`src/rtl/m_dmem_ctrl.sv`:
```
// M-stage data-memory access controller: legality check, bus issue with byte lanes,
// variable-latency acknowledge wait and hand-off of the raw load word to the extender.
module m_dmem_ctrl #(
  parameter logic [31:0] ADDR_LIMIT = 32'h0000_3000
) (
  input  logic        clk,
  input  logic        reset,
  input  logic        req_valid,
  input  logic        req_we,
  input  logic [1:0]  req_size,
  input  logic [31:0] req_addr,
  input  logic [31:0] req_wdata,
  input  logic        req_kill,
  output logic        stall,
  output logic        bus_req,
  output logic        bus_we,
  output logic [31:0] bus_addr,
  output logic [3:0]  bus_byteen,
  output logic [31:0] bus_wdata,
  input  logic        bus_ack,
  input  logic [31:0] bus_rdata,
  output logic        rd_valid,
  output logic [31:0] rd_word,
  output logic [1:0]  rd_a,
  output logic        exc,
  output logic [4:0]  exc_code
);

  typedef enum logic [1:0] {S_IDLE, S_WAIT, S_DONE} state_t;

  state_t      state_q, state_d;
  logic        bus_req_q, bus_req_d;
  logic        bus_we_q, bus_we_d;
  logic [31:0] bus_addr_q, bus_addr_d;
  logic [3:0]  bus_byteen_q, bus_byteen_d;
  logic [31:0] bus_wdata_q, bus_wdata_d;
  logic        rd_valid_q, rd_valid_d;
  logic [31:0] rd_word_q, rd_word_d;
  logic [1:0]  rd_a_q, rd_a_d;

  logic [2:0]  nbytes;
  logic [32:0] end_addr;
  logic        misaligned, out_of_range, legal, live_req, issue;
  logic [3:0]  lane_mask;
  logic [31:0] lane_data;

  // Request decode: access width, alignment/range legality and lane placement.
  always_comb begin
    unique case (req_size)
      2'd0:    nbytes = 3'd1;
      2'd1:    nbytes = 3'd2;
      default: nbytes = 3'd4;
    endcase
    misaligned   = ((req_size == 2'd1) && req_addr[0]) ||
                   ((req_size[1]) && (req_addr[1:0] != 2'b00));
    // Sum is one bit wider so an access near 4 GiB cannot wrap back into range.
    end_addr     = {1'b0, req_addr} + {30'd0, nbytes};
    out_of_range = (req_addr >= ADDR_LIMIT) || (end_addr > {1'b0, ADDR_LIMIT});
    legal        = !misaligned && !out_of_range;
    live_req     = (state_q == S_IDLE) && req_valid && !req_kill;
    issue        = live_req && legal;

    unique case (req_size)
      2'd0: begin
        lane_mask = 4'b0001 << req_addr[1:0];
        lane_data = {4{req_wdata[7:0]}};
      end
      2'd1: begin
        lane_mask = req_addr[1] ? 4'b1100 : 4'b0011;
        lane_data = {2{req_wdata[15:0]}};
      end
      default: begin
        lane_mask = 4'b1111;
        lane_data = req_wdata;
      end
    endcase
  end

  assign stall    = issue || (state_q == S_WAIT);
  assign exc      = live_req && !legal;
  assign exc_code = exc ? (req_we ? 5'd5 : 5'd4) : 5'd0;

  // NOTE: every _d starts from a default so no path through the case leaves it unassigned (no latches).
  always_comb begin
    state_d      = state_q;
    bus_req_d    = bus_req_q;
    bus_we_d     = bus_we_q;
    bus_addr_d   = bus_addr_q;
    bus_byteen_d = bus_byteen_q;
    bus_wdata_d  = bus_wdata_q;
    rd_valid_d   = 1'b0;
    rd_word_d    = rd_word_q;
    rd_a_d       = rd_a_q;

    unique case (state_q)
      S_IDLE: begin
        if (issue) begin
          state_d      = S_WAIT;
          bus_req_d    = 1'b1;
          bus_we_d     = req_we;
          bus_addr_d   = {req_addr[31:2], 2'b00};
          bus_byteen_d = lane_mask;
          bus_wdata_d  = lane_data;
          rd_a_d       = req_addr[1:0];
        end
      end
      S_WAIT: begin
        // The transaction cannot be aborted, so req_kill is not looked at here.
        if (bus_ack) begin
          state_d      = S_DONE;
          bus_req_d    = 1'b0;
          bus_byteen_d = 4'b0000;
          if (!bus_we_q) begin
            rd_word_d  = bus_rdata;
            rd_valid_d = 1'b1;
          end
        end
      end
      default: begin
        // req_valid here still belongs to the instruction that just completed.
        state_d = S_IDLE;
      end
    endcase
  end

  // NOTE: sequential state uses non-blocking assignments so all flops update from pre-edge values.
  always_ff @(posedge clk or negedge reset) begin
    if (!reset) begin
      state_q      <= S_IDLE;
      bus_req_q    <= 1'b0;
      bus_we_q     <= 1'b0;
      bus_addr_q   <= '0;
      bus_byteen_q <= '0;
      bus_wdata_q  <= '0;
      rd_valid_q   <= 1'b0;
      rd_word_q    <= '0;
      rd_a_q       <= '0;
    end else begin
      state_q      <= state_d;
      bus_req_q    <= bus_req_d;
      bus_we_q     <= bus_we_d;
      bus_addr_q   <= bus_addr_d;
      bus_byteen_q <= bus_byteen_d;
      bus_wdata_q  <= bus_wdata_d;
      rd_valid_q   <= rd_valid_d;
      rd_word_q    <= rd_word_d;
      rd_a_q       <= rd_a_d;
    end
  end

  assign bus_req    = bus_req_q;
  assign bus_we     = bus_we_q;
  assign bus_addr   = bus_addr_q;
  assign bus_byteen = bus_byteen_q;
  assign bus_wdata  = bus_wdata_q;
  assign rd_valid   = rd_valid_q;
  assign rd_word    = rd_word_q;
  assign rd_a       = rd_a_q;

endmodule
```
`config.mk`:
```
export PLATFORM = ihp-sg13g2
export DESIGN_NAME = m_dmem_ctrl
export DESIGN_NICKNAME = d
export VERILOG_FILES = /design/src/rtl/m_dmem_ctrl.sv
export SDC_FILE = /design/constraint.sdc
export NUM_CORES = 1
export LEC_CHECK = 0
export BUFFER_PORTS_ARGS = -buffer_cell sg13g2_buf_2
export CORE_MARGIN = 22
export CORE_UTILIZATION = 35
export DETAILED_ROUTE_END_ITERATION = 8
export PLACE_DENSITY = 0.68
export SLEW_MARGIN = 0
export SYNTH_ARGS = -nofsm -noshare
export SYNTH_HDL_FRONTEND = slang
export SYNTH_SLANG_ARGS = --single-unit
```
`constraint.sdc`:
```
create_clock -name clk -period 2.3 [get_ports clk]
set_input_delay 0.69 -clock clk [delete_from_list [all_inputs] [get_ports clk]]
set_output_delay 0.69 -clock clk [all_outputs]
set_load 0.01 [all_outputs]
```
# == After elaboration in Yosys (flattened, before gate mapping) ==
# Cells that the tools add are included.
# classes
n_addsub,1
n_lt_le_gt_ge,2
n_eq_ne,4
shifts,1
muxes,18
bitwise_logic,1
n_reduce_logical,22
# op_table
operator,n
32-bit case mux with 2 select lines,1
32-bit by 3-bit adder with 33-bit output,1
"33-bit by 14-bit > comparator with 1-bit output, second input constant",1
"32-bit by 14-bit >= comparator with 1-bit output, second input constant",1
4-bit case mux with 2 select lines,2
4-bit two-way mux,3
1-bit logical AND,7
1-bit two-way mux,6
3-bit case mux with 2 select lines,1
3-bit AND reduction,2
"2-bit by 1-bit == test with 1-bit output, second input constant",2
1-bit zero test,4
2-bit zero test,2
2-bit two-way mux,2
"2-bit inequality test, second input constant",2
2-bit case mux with 2 select lines,1
2-bit AND reduction,2
2-bit nonzero test,2
"1-bit by 2-bit left shift with 4-bit output, first input constant",1
1-bit logical OR,3
3-bit two-way mux,1
1-bit case mux with 2 select lines,1
1-bit NOT,1
# totals
register_bits,105
out_inout_bits,112
elab_cells,58

# == Logic depth before layout (Yosys ltp) ==
# Gate-level depths: netlist of the first run.
# depth
depth_word,10
depth_mapped,9
ltp_nobuf,6

# == Worst setup path after synthesis of the first run ==
# Ideal clock, no wire load.
# synth_timing
path_kind,in2out
start,input req_addr[8]
end,output stall
arrival_time_ns,1.565
required_time_ns,1.610
path_slack_ns,0.045
path_stages,8
path_cell_list,and4_1 > nand4_1 > nand2b_1 > a21oi_2 > a21oi_2 > buf_8 > buf_16 > or2_1
# synth_via
elab_chain_len,7
word_cells_on_any_way,8
classes_between,add/sub: 1; order compare: 2; reduce/logical: 5
# synth_rtl
element,line_no,text
from (decl),11,"input logic [31:0] req_addr,"
32-bit by 3-bit adder with 33-bit output,57,"end_addr = {1'b0, req_addr} + {30'd0, nbytes};"
33-bit by 14-bit > comparator with 1-bit output,58,"out_of_range = (req_addr >= ADDR_LIMIT) || (end_addr > {1'b0, ADDR_LIMIT});"
1-bit logical OR (*),58,
1-bit zero test (*),59,legal = !misaligned && !out_of_range;
1-bit logical AND (*),59,
1-bit logical AND (*),61,issue = live_req && legal;
1-bit logical OR (*),79,assign stall = issue || (state_q == S_WAIT);
to (decl),14,"output logic stall,"
# Mark *: on every way between the ends. The rest lies on a longest branch, timed or not.

# == Worst setup path after layout of the first run ==
# layout_timing
start,input req_addr[11]
end,output stall
# Same word-level chain as after synthesis.

==> qor.yml, run 1 <==
cp.required_ps: 1610
synth_top_area_share_pct: 60.6
insertion_delay_ps: 300
avgSynthCellArea_um2: 24.3
synth_comb_area_leader: "multiplexers"
portBuffers: 210
synthMuxAreaShare_pct: 21.4
rsz0062_at_grt: "yes"
viasPerCell: 5.47
ys_seq_elements: 105
numCtsBuffers: 17
syn_inst: 349
drt_iter0_drc: 99
synth_warnings: 1
tightest_slew_ps: 295
grtUsageTotal_pct: 6.72
skew_ps: 4.00
h-tree-depth: 4
clkSlewWorstSetupHoldPaths_ps: 30
crit_fanout: 2
seq_area_frac_synth_pct: 60.6
syn_to_final_growth_pct: 34.2
cts_buffer_depth: 2
hold_buffers: 0
antenna_found_initial: 0
r2r_slack_ps: 780
seqCellArea_mm2: 0.00514
grt_pass1_wl_um: 29200
utilization_pct: 47.3
nNetsFinal: 726
synth_compound_area_share_pct: 3.63
n_antenna_cell: 0
dieArea_mm2: 0.0399
synth_area_leaders: "dfrbpq_1, mux2_1, nor2b_1"
synth-simple-area-share_pct: 9.47
synth_cell_types: 31
num-fill-cells: 1363
syn_area_mm2: 0.00849
grt_pass1_vias: 3895
worstSetupStartpointType: "input port"
crit_type: "in -> out"
drive_above_1_share_pct: 38.3
path_cells: "buf_8, and4_1, nand4_1, buf_2, nand2b_1, a21oi_2, a21oi_2, or2_1, buf_2"
die_w_um: 200
wl_per_cell_um: 32.1
drv_fanout: 1
worstPathArrival_ps: 1600
path_buf_inv: 3
wl_um: 20100
num_rows: 41
slowest_stage: "and4_1"
synthFlopType: "dfrbpq_1"
yosysTopAreaCell: "dfrbpq_1"
fin_setup_tns_ps: 0
die_h_um: 200
clock-sinks: 105
multi_input_area_mm2: 0.00295
violations: "fanout limit"
root_buffer: "buf_8"
ioPinCount: 216
drt-metal2-wl_um: 10700
critPathCaptureType: "output pin"
status: "complete, but fails checks"
critPathMaxStageDelay_ps: 170
route.metal3.wl_um: 9430
maxSlewViolCount: 0
ant_nets: 0
dp_hpwl_um: 16800
grt_max_degree: 17
finalCritPeriodShare_pct: 99.5
crit_family: "simple AND/OR/NAND/NOR gates"
start_util_pct: 35.2
synth_xor_xnor_area_share_pct: 0
cts_tree: "done"
drcViolationCount: 0
nWellTaps: 0
fin_crit_ps: 2290
hp-class: "reg -> reg"
firstDrtPassIters: 4
setup_viol: 0
p_per_area_mw_per_mm2: 370
drv_cap: 0
p_leak_nw: 879
gr-total-overflow: 0
slew_headroom_pct: 88.2
gp_congestion: 0.587
worst_ir_drop_vdd_mv: 7.25
via_count: 3432
core_area_mm2: 0.0241
fmax_mhz: 437
dr_wl_metal4_um: 61
hold_viol_final: 0
==> report_power, final <==
group | switching (mW) | internal [mW]
Sequential | 0.0000218 | 2.47
Clock | 0.524 | 1.05
Combinational | 0.0866 | 0.0920
==> path summary, 6_finish.rpt <==
check	start	to	cells past startpoint
hold reg to reg	bus_addr[23]$_DFFE_PN0P_	bus_addr[23]$_DFFE_PN0P_	1
hold / removal	bus_addr[23]$_DFFE_PN0P_	bus_addr[23]$_DFFE_PN0P_	1
min in group asynchronous	reset	bus_wdata[8]$_DFFE_PN0P_	2
setup reg to reg	state_q[1]$_DFFE_PN0P_	bus_wdata[25]$_DFFE_PN0P_	7
setup / recovery	req_addr[11]	stall	9
max in group asynchronous	reset	rd_word[31]$_DFFE_PN0P_	3
==> routing by layer <==
layer	GRT usage, %	part of all wire (%)	vias up
Metal1	-	-	1852
Metal2	16.0	53	1564
Metal3	11.3	47	16
Metal4	0	0.30	0
Metal5	0	0	-
==> placed cells by master (no fill, tap or decap), types with 3 or more instances in the layout <==
| cell type | synthesis | layout |
|---|---|---|
| buf_1 | 10 | 58 |
| buf_2 | 5 | 209 |
| nand4_1 | 4 | 4 |
| a21oi_1 | 14 | 13 |
| buf_8 | 2 | 5 |
| dfrbpq_1 | 105 | 105 |
| inv_1 | 4 | 11 |
| or2_1 | 3 | 3 |
| a21o_1 | 4 | 4 |
| buf_16 | 5 | 17 |
| and2_1 | 6 | 6 |
| nand3_1 | 5 | 5 |
| nor2b_1 | 28 | 28 |
| nand2_1 | 11 | 11 |
| tielo | 1 | 5 |
| mux2_1 | 100 | 100 |
| o21ai_1 | 10 | 10 |
| a21oi_2 | 2 | 3 |
| nor2_1 | 8 | 7 |
| nand2b_1 | 6 | 6 |
==> area by class of cell <==
class | instances | share of cell area (%)
Sequential cell | 105 | 45.1
Multi-Input combinational cell | 217 | 25.9
Timing Repair Buffer | 272 | 21.6
Clock buffer | 17 | 6.58
Clock inverter | 7 | 0.334
Tie cell | 5 | 0.318
Inverter | 4 | 0.191
==> synth_stat cells (2+ instances only) <==
| cell | instances |
|---|---|
| dfrbpq_1 | 105 |
| mux2_1 | 100 |
| nor2b_1 | 28 |
| a21oi_1 | 14 |
| nand2_1 | 11 |
| buf_1 | 10 |
| o21ai_1 | 10 |
| nor2_1 | 8 |
| and2_1 | 6 |
| nand2b_1 | 6 |
| buf_16 | 5 |
| buf_2 | 5 |
| nand3_1 | 5 |
| a21o_1 | 4 |
| inv_1 | 4 |
| nand4_1 | 4 |
| nor3_1 | 3 |
| or2_1 | 3 |
| a21oi_2 | 2 |
| and4_1 | 2 |
| buf_8 | 2 |
| nor4_1 | 2 |
| or3_1 | 2 |
==> state kept, by name (all words and copies together) (netlist names) <==
name	count
bus_addr	30
bus_byteen	4
bus_req	1
bus_wdata	32
bus_we	1
rd_a	2
rd_valid	1
rd_word	32
state_q	2
==> cell families after synthesis <==
| family | count (synthesis) |
|---|---|
| and+or+nand+nor | 86 |
| AOI/OAI and AO/OA | 31 |
| muxes | 100 |
| buffers and inverters | 26 |
| DFF | 105 |
| other | 1 |
==> per-stage QoR <==
stage                     instance area, um^2  power [mW]  instances  setup WS, ps  hold slack [ps]
after floorplan                          8520        2.55        353          44.7              282
final                                   11400        4.22        627          11.6              272
after global placement                  10500        2.66        602         -37.0              266
after detailed placement                10500        2.66        602         -66.9              266
after CTS                               11300        4.25        626         -24.2              276
after global routing                    11400        4.33        627         -76.5              285
==> what timing repair did <==
| action | in CTS | in global routing |
|---|---|---|
| endpoints found under the setup margin | 4 | 4 |
| gates resized for setup | 1 | 9 |
| pin swaps | 1 | 1 |
| setup buffers | 0 | 1 |
(Power assumes the default switching activity.)
==> inputs of run 2 (changes only) <==
--- a/config.mk
+++ b/config.mk
@@ -7,9 +7,9 @@
 export LEC_CHECK = 0
 export BUFFER_PORTS_ARGS = -buffer_cell sg13g2_buf_2
 export CORE_MARGIN = 22
-export CORE_UTILIZATION = 35
+export CORE_UTILIZATION = 49
 export DETAILED_ROUTE_END_ITERATION = 8
-export PLACE_DENSITY = 0.68
+export PLACE_DENSITY = 0.89
 export SLEW_MARGIN = 0
 export SYNTH_ARGS = -nofsm -noshare
 export SYNTH_HDL_FRONTEND = slang
==> run 2 against run 1 <==
  * Clock skew about the same
  * Sequential cell count unchanged
  * The run ends with fanout limit, setup timing unresolved
  * Die area down 23%
  * Cell count down 2.1%
  * Global-route usage up 1.8 points
  * Highest routed layer unchanged
  * Worst hold slack better by 1.1 ps
  * Critical path depth unchanged
  * Worst setup slack worse by 40 ps
==> qor.yml, run 2 (synthesized netlist as in run 1, its figures left out) <==
status: "complete, but fails checks"  # unchanged
violations: "fanout limit, setup timing"  # was fanout limit
worstSetupStartpointType: "input port"  # unchanged
die_h_um: 176  # was 200 um
critPathCaptureType: "output pin"  # unchanged
cts_buffer_depth: 2  # unchanged
ant_nets: 0  # unchanged
portBuffers: 210  # unchanged
ioPinCount: 216  # unchanged
rsz0062_at_grt: "yes"  # unchanged
reg2reg_depth: 9  # was 7
worstPathArrival_ps: 1640  # was 1600 ps
wl_um: 19600  # was 20100 um
grt_pass1_vias: 3696  # was 3895
viasPerCell: 5.62  # was 5.47
grt_max_degree: 17  # unchanged
r2r_slack_ps: 580  # was 780 ps
grt_pass1_wl_um: 28600  # was 29200 um
cp.required_ps: 1610  # about the same
finalCritPeriodShare_pct: 101  # was 99.5%
worst_ir_drop_vdd_mv: 2.64  # was 7.25 mV
drive_above_1_share_pct: 39.4  # was 38.3%
fin_cells: 614  # was 627
drv_cap: 0  # unchanged
core_area_mm2: 0.0169  # was 0.0241 mm^2
final_cell_mix: "buf_2, dfrbpq_1, mux2_1"  # unchanged
p_leak_nw: 450  # was 879 nW
slew_headroom_pct: 88.9  # was 88.2%
numCtsBuffers: 17  # unchanged
drt_iter0_drc: 121  # was 99
clkSlewWorstSetupHoldPaths_ps: 40  # was 30 ps
drcViolationCount: 0  # unchanged
die_w_um: 176  # was 200 um
nWellTaps: 0  # unchanged
dp_hpwl_um: 16500  # was 16800 um
endpoint: "stall"  # unchanged
dpl.cell_count: 587  # was 602
h-tree-depth: 4  # unchanged
drv_fanout: 1  # unchanged
gr-total-overflow: 0  # unchanged
stdcell_area_mm2: 0.0109  # was 0.0114 mm^2
start_util_pct: 50.2  # was 35.2%
via_count: 3448  # was 3432
root_buffer: "buf_4"  # was buf_8
final_common_cell: "buf_2"  # unchanged
post-place-ws_ps: -212  # was -66.9 ps
hold_viol_final: 0  # unchanged
r2r-start: "state_q[0]$_DFFE_PN0P_"  # was state_q[1]$_DFFE_PN0P_
hp-class: "reg -> reg"  # unchanged
postPlaceCellArea_mm2: 0.0104  # was 0.0105 mm^2
cts_tree: "done"  # unchanged
tightest_slew_ps: 277  # was 295 ps
syn_to_final_growth_pct: 28.9  # was 34.2%
layout_setup_ws_ps: -28.0  # was 11.6 ps
nNetsFinal: 713  # was 726
fmax_mhz: 430  # was 437 MHz
dieArea_mm2: 0.0308  # was 0.0399 mm^2
maxSlewViolCount: 0  # unchanged
p_per_area_mw_per_mm2: 328  # was 370 mW/mm^2
gp_congestion: 0.641  # was 0.587
startpoint: "req_addr[6]"  # was req_addr[11]
reg2reg_to: "bus_addr[30]$_DFFE_PN0P_"  # was bus_wdata[25]$_DFFE_PN0P_
fin_crit_ps: 2330  # was 2290 ps
grtUsageTotal_pct: 8.48  # was 6.72%
finalPower_mw: 3.59  # was 4.22 mW
antenna_found_initial: 0  # unchanged
num_rows: 34  # was 41
crit_fanout: 2  # unchanged
crit_type: "in -> out"  # unchanged
hold_start: "bus_addr[22]$_DFFE_PN0P_"  # was bus_addr[23]$_DFFE_PN0P_
clock-sinks: 105  # unchanged
setup_viol: 4  # was 0
skew_ps: 3.62  # was 4.00 ps
insertion_delay_ps: 330  # was 300 ps
firstDrtPassIters: 6  # was 4
utilization_pct: 64.8  # was 47.3%
wl_per_cell_um: 31.9  # was 32.1 um
n_antenna_cell: 0  # unchanged
run 2: area by class of cell:
| class | count | area [um^2] |
|---|---|---|
| clock buffers | 17 | 392 |
| clock inverters | 7 | 38.1 |
| fillers | 814 | 5950 |
| inverters | 4 | 21.8 |
| multi-input cells | 217 | 2950 |
| flip-flops and latches | 105 | 5140 |
| tie cells | 5 | 36.3 |
| repair buffers | 259 | 2370 |
run 2: how the worst min path moves through the flow:
stage                               end  slack [ps]  depth (start not counted)
2_1_floorplan  bus_addr[14]$_DFFE_PN0P_         280                          1
3_3_place_gp   bus_addr[14]$_DFFE_PN0P_         270                          1
3_5_place_dp   bus_addr[22]$_DFFE_PN0P_         270                          1
4_1_cts        bus_addr[22]$_DFFE_PN0P_         280                          1
5_1_grt        bus_addr[25]$_DFFE_PN0P_         290                          1
6_report       bus_addr[22]$_DFFE_PN0P_         270                          1
run 2: worst max-delay path, cell delays in order:
cell	delay (ps)
buf_16	50
and4_1	160
nand4_1	130
buf_2	120
nand2b_1	90
a21oi_2	90
a21oi_2	80
or2_1	120
buf_2	90
run 2: power breakdown:
part           internal, mW  total, mW  switching, mW
clock network         0.533      0.953          0.420
logic                0.0905      0.175         0.0847
registers              2.46       2.46      0.0000215
total                  3.09       3.59          0.505
run 2: through the flow:
stage	setup TNS, ps	hold WS, ps
6_report	-40.9	273
5_1_grt	-370	289
3_3_place_gp	-902	265
2_1_floorplan	0	282
3_5_place_dp	-4620	267
4_1_cts	-12.8	277
run 2: repair_timing:
action | 4_1_cts | 5_1_grt
hold buffers | 0 | 0
setup endpoints to repair | 4 | 4
gates resized for setup | 10 | 0
setup buffers | 2 | 1
gates cloned | 0 | 0
pin swaps | 5 | 3
run 2: metal layers:
layer,track usage [%],wire [um]
Metal2,21.7,10600
Metal3,13.1,8600
Metal4,0.118,361
Metal5,0,0
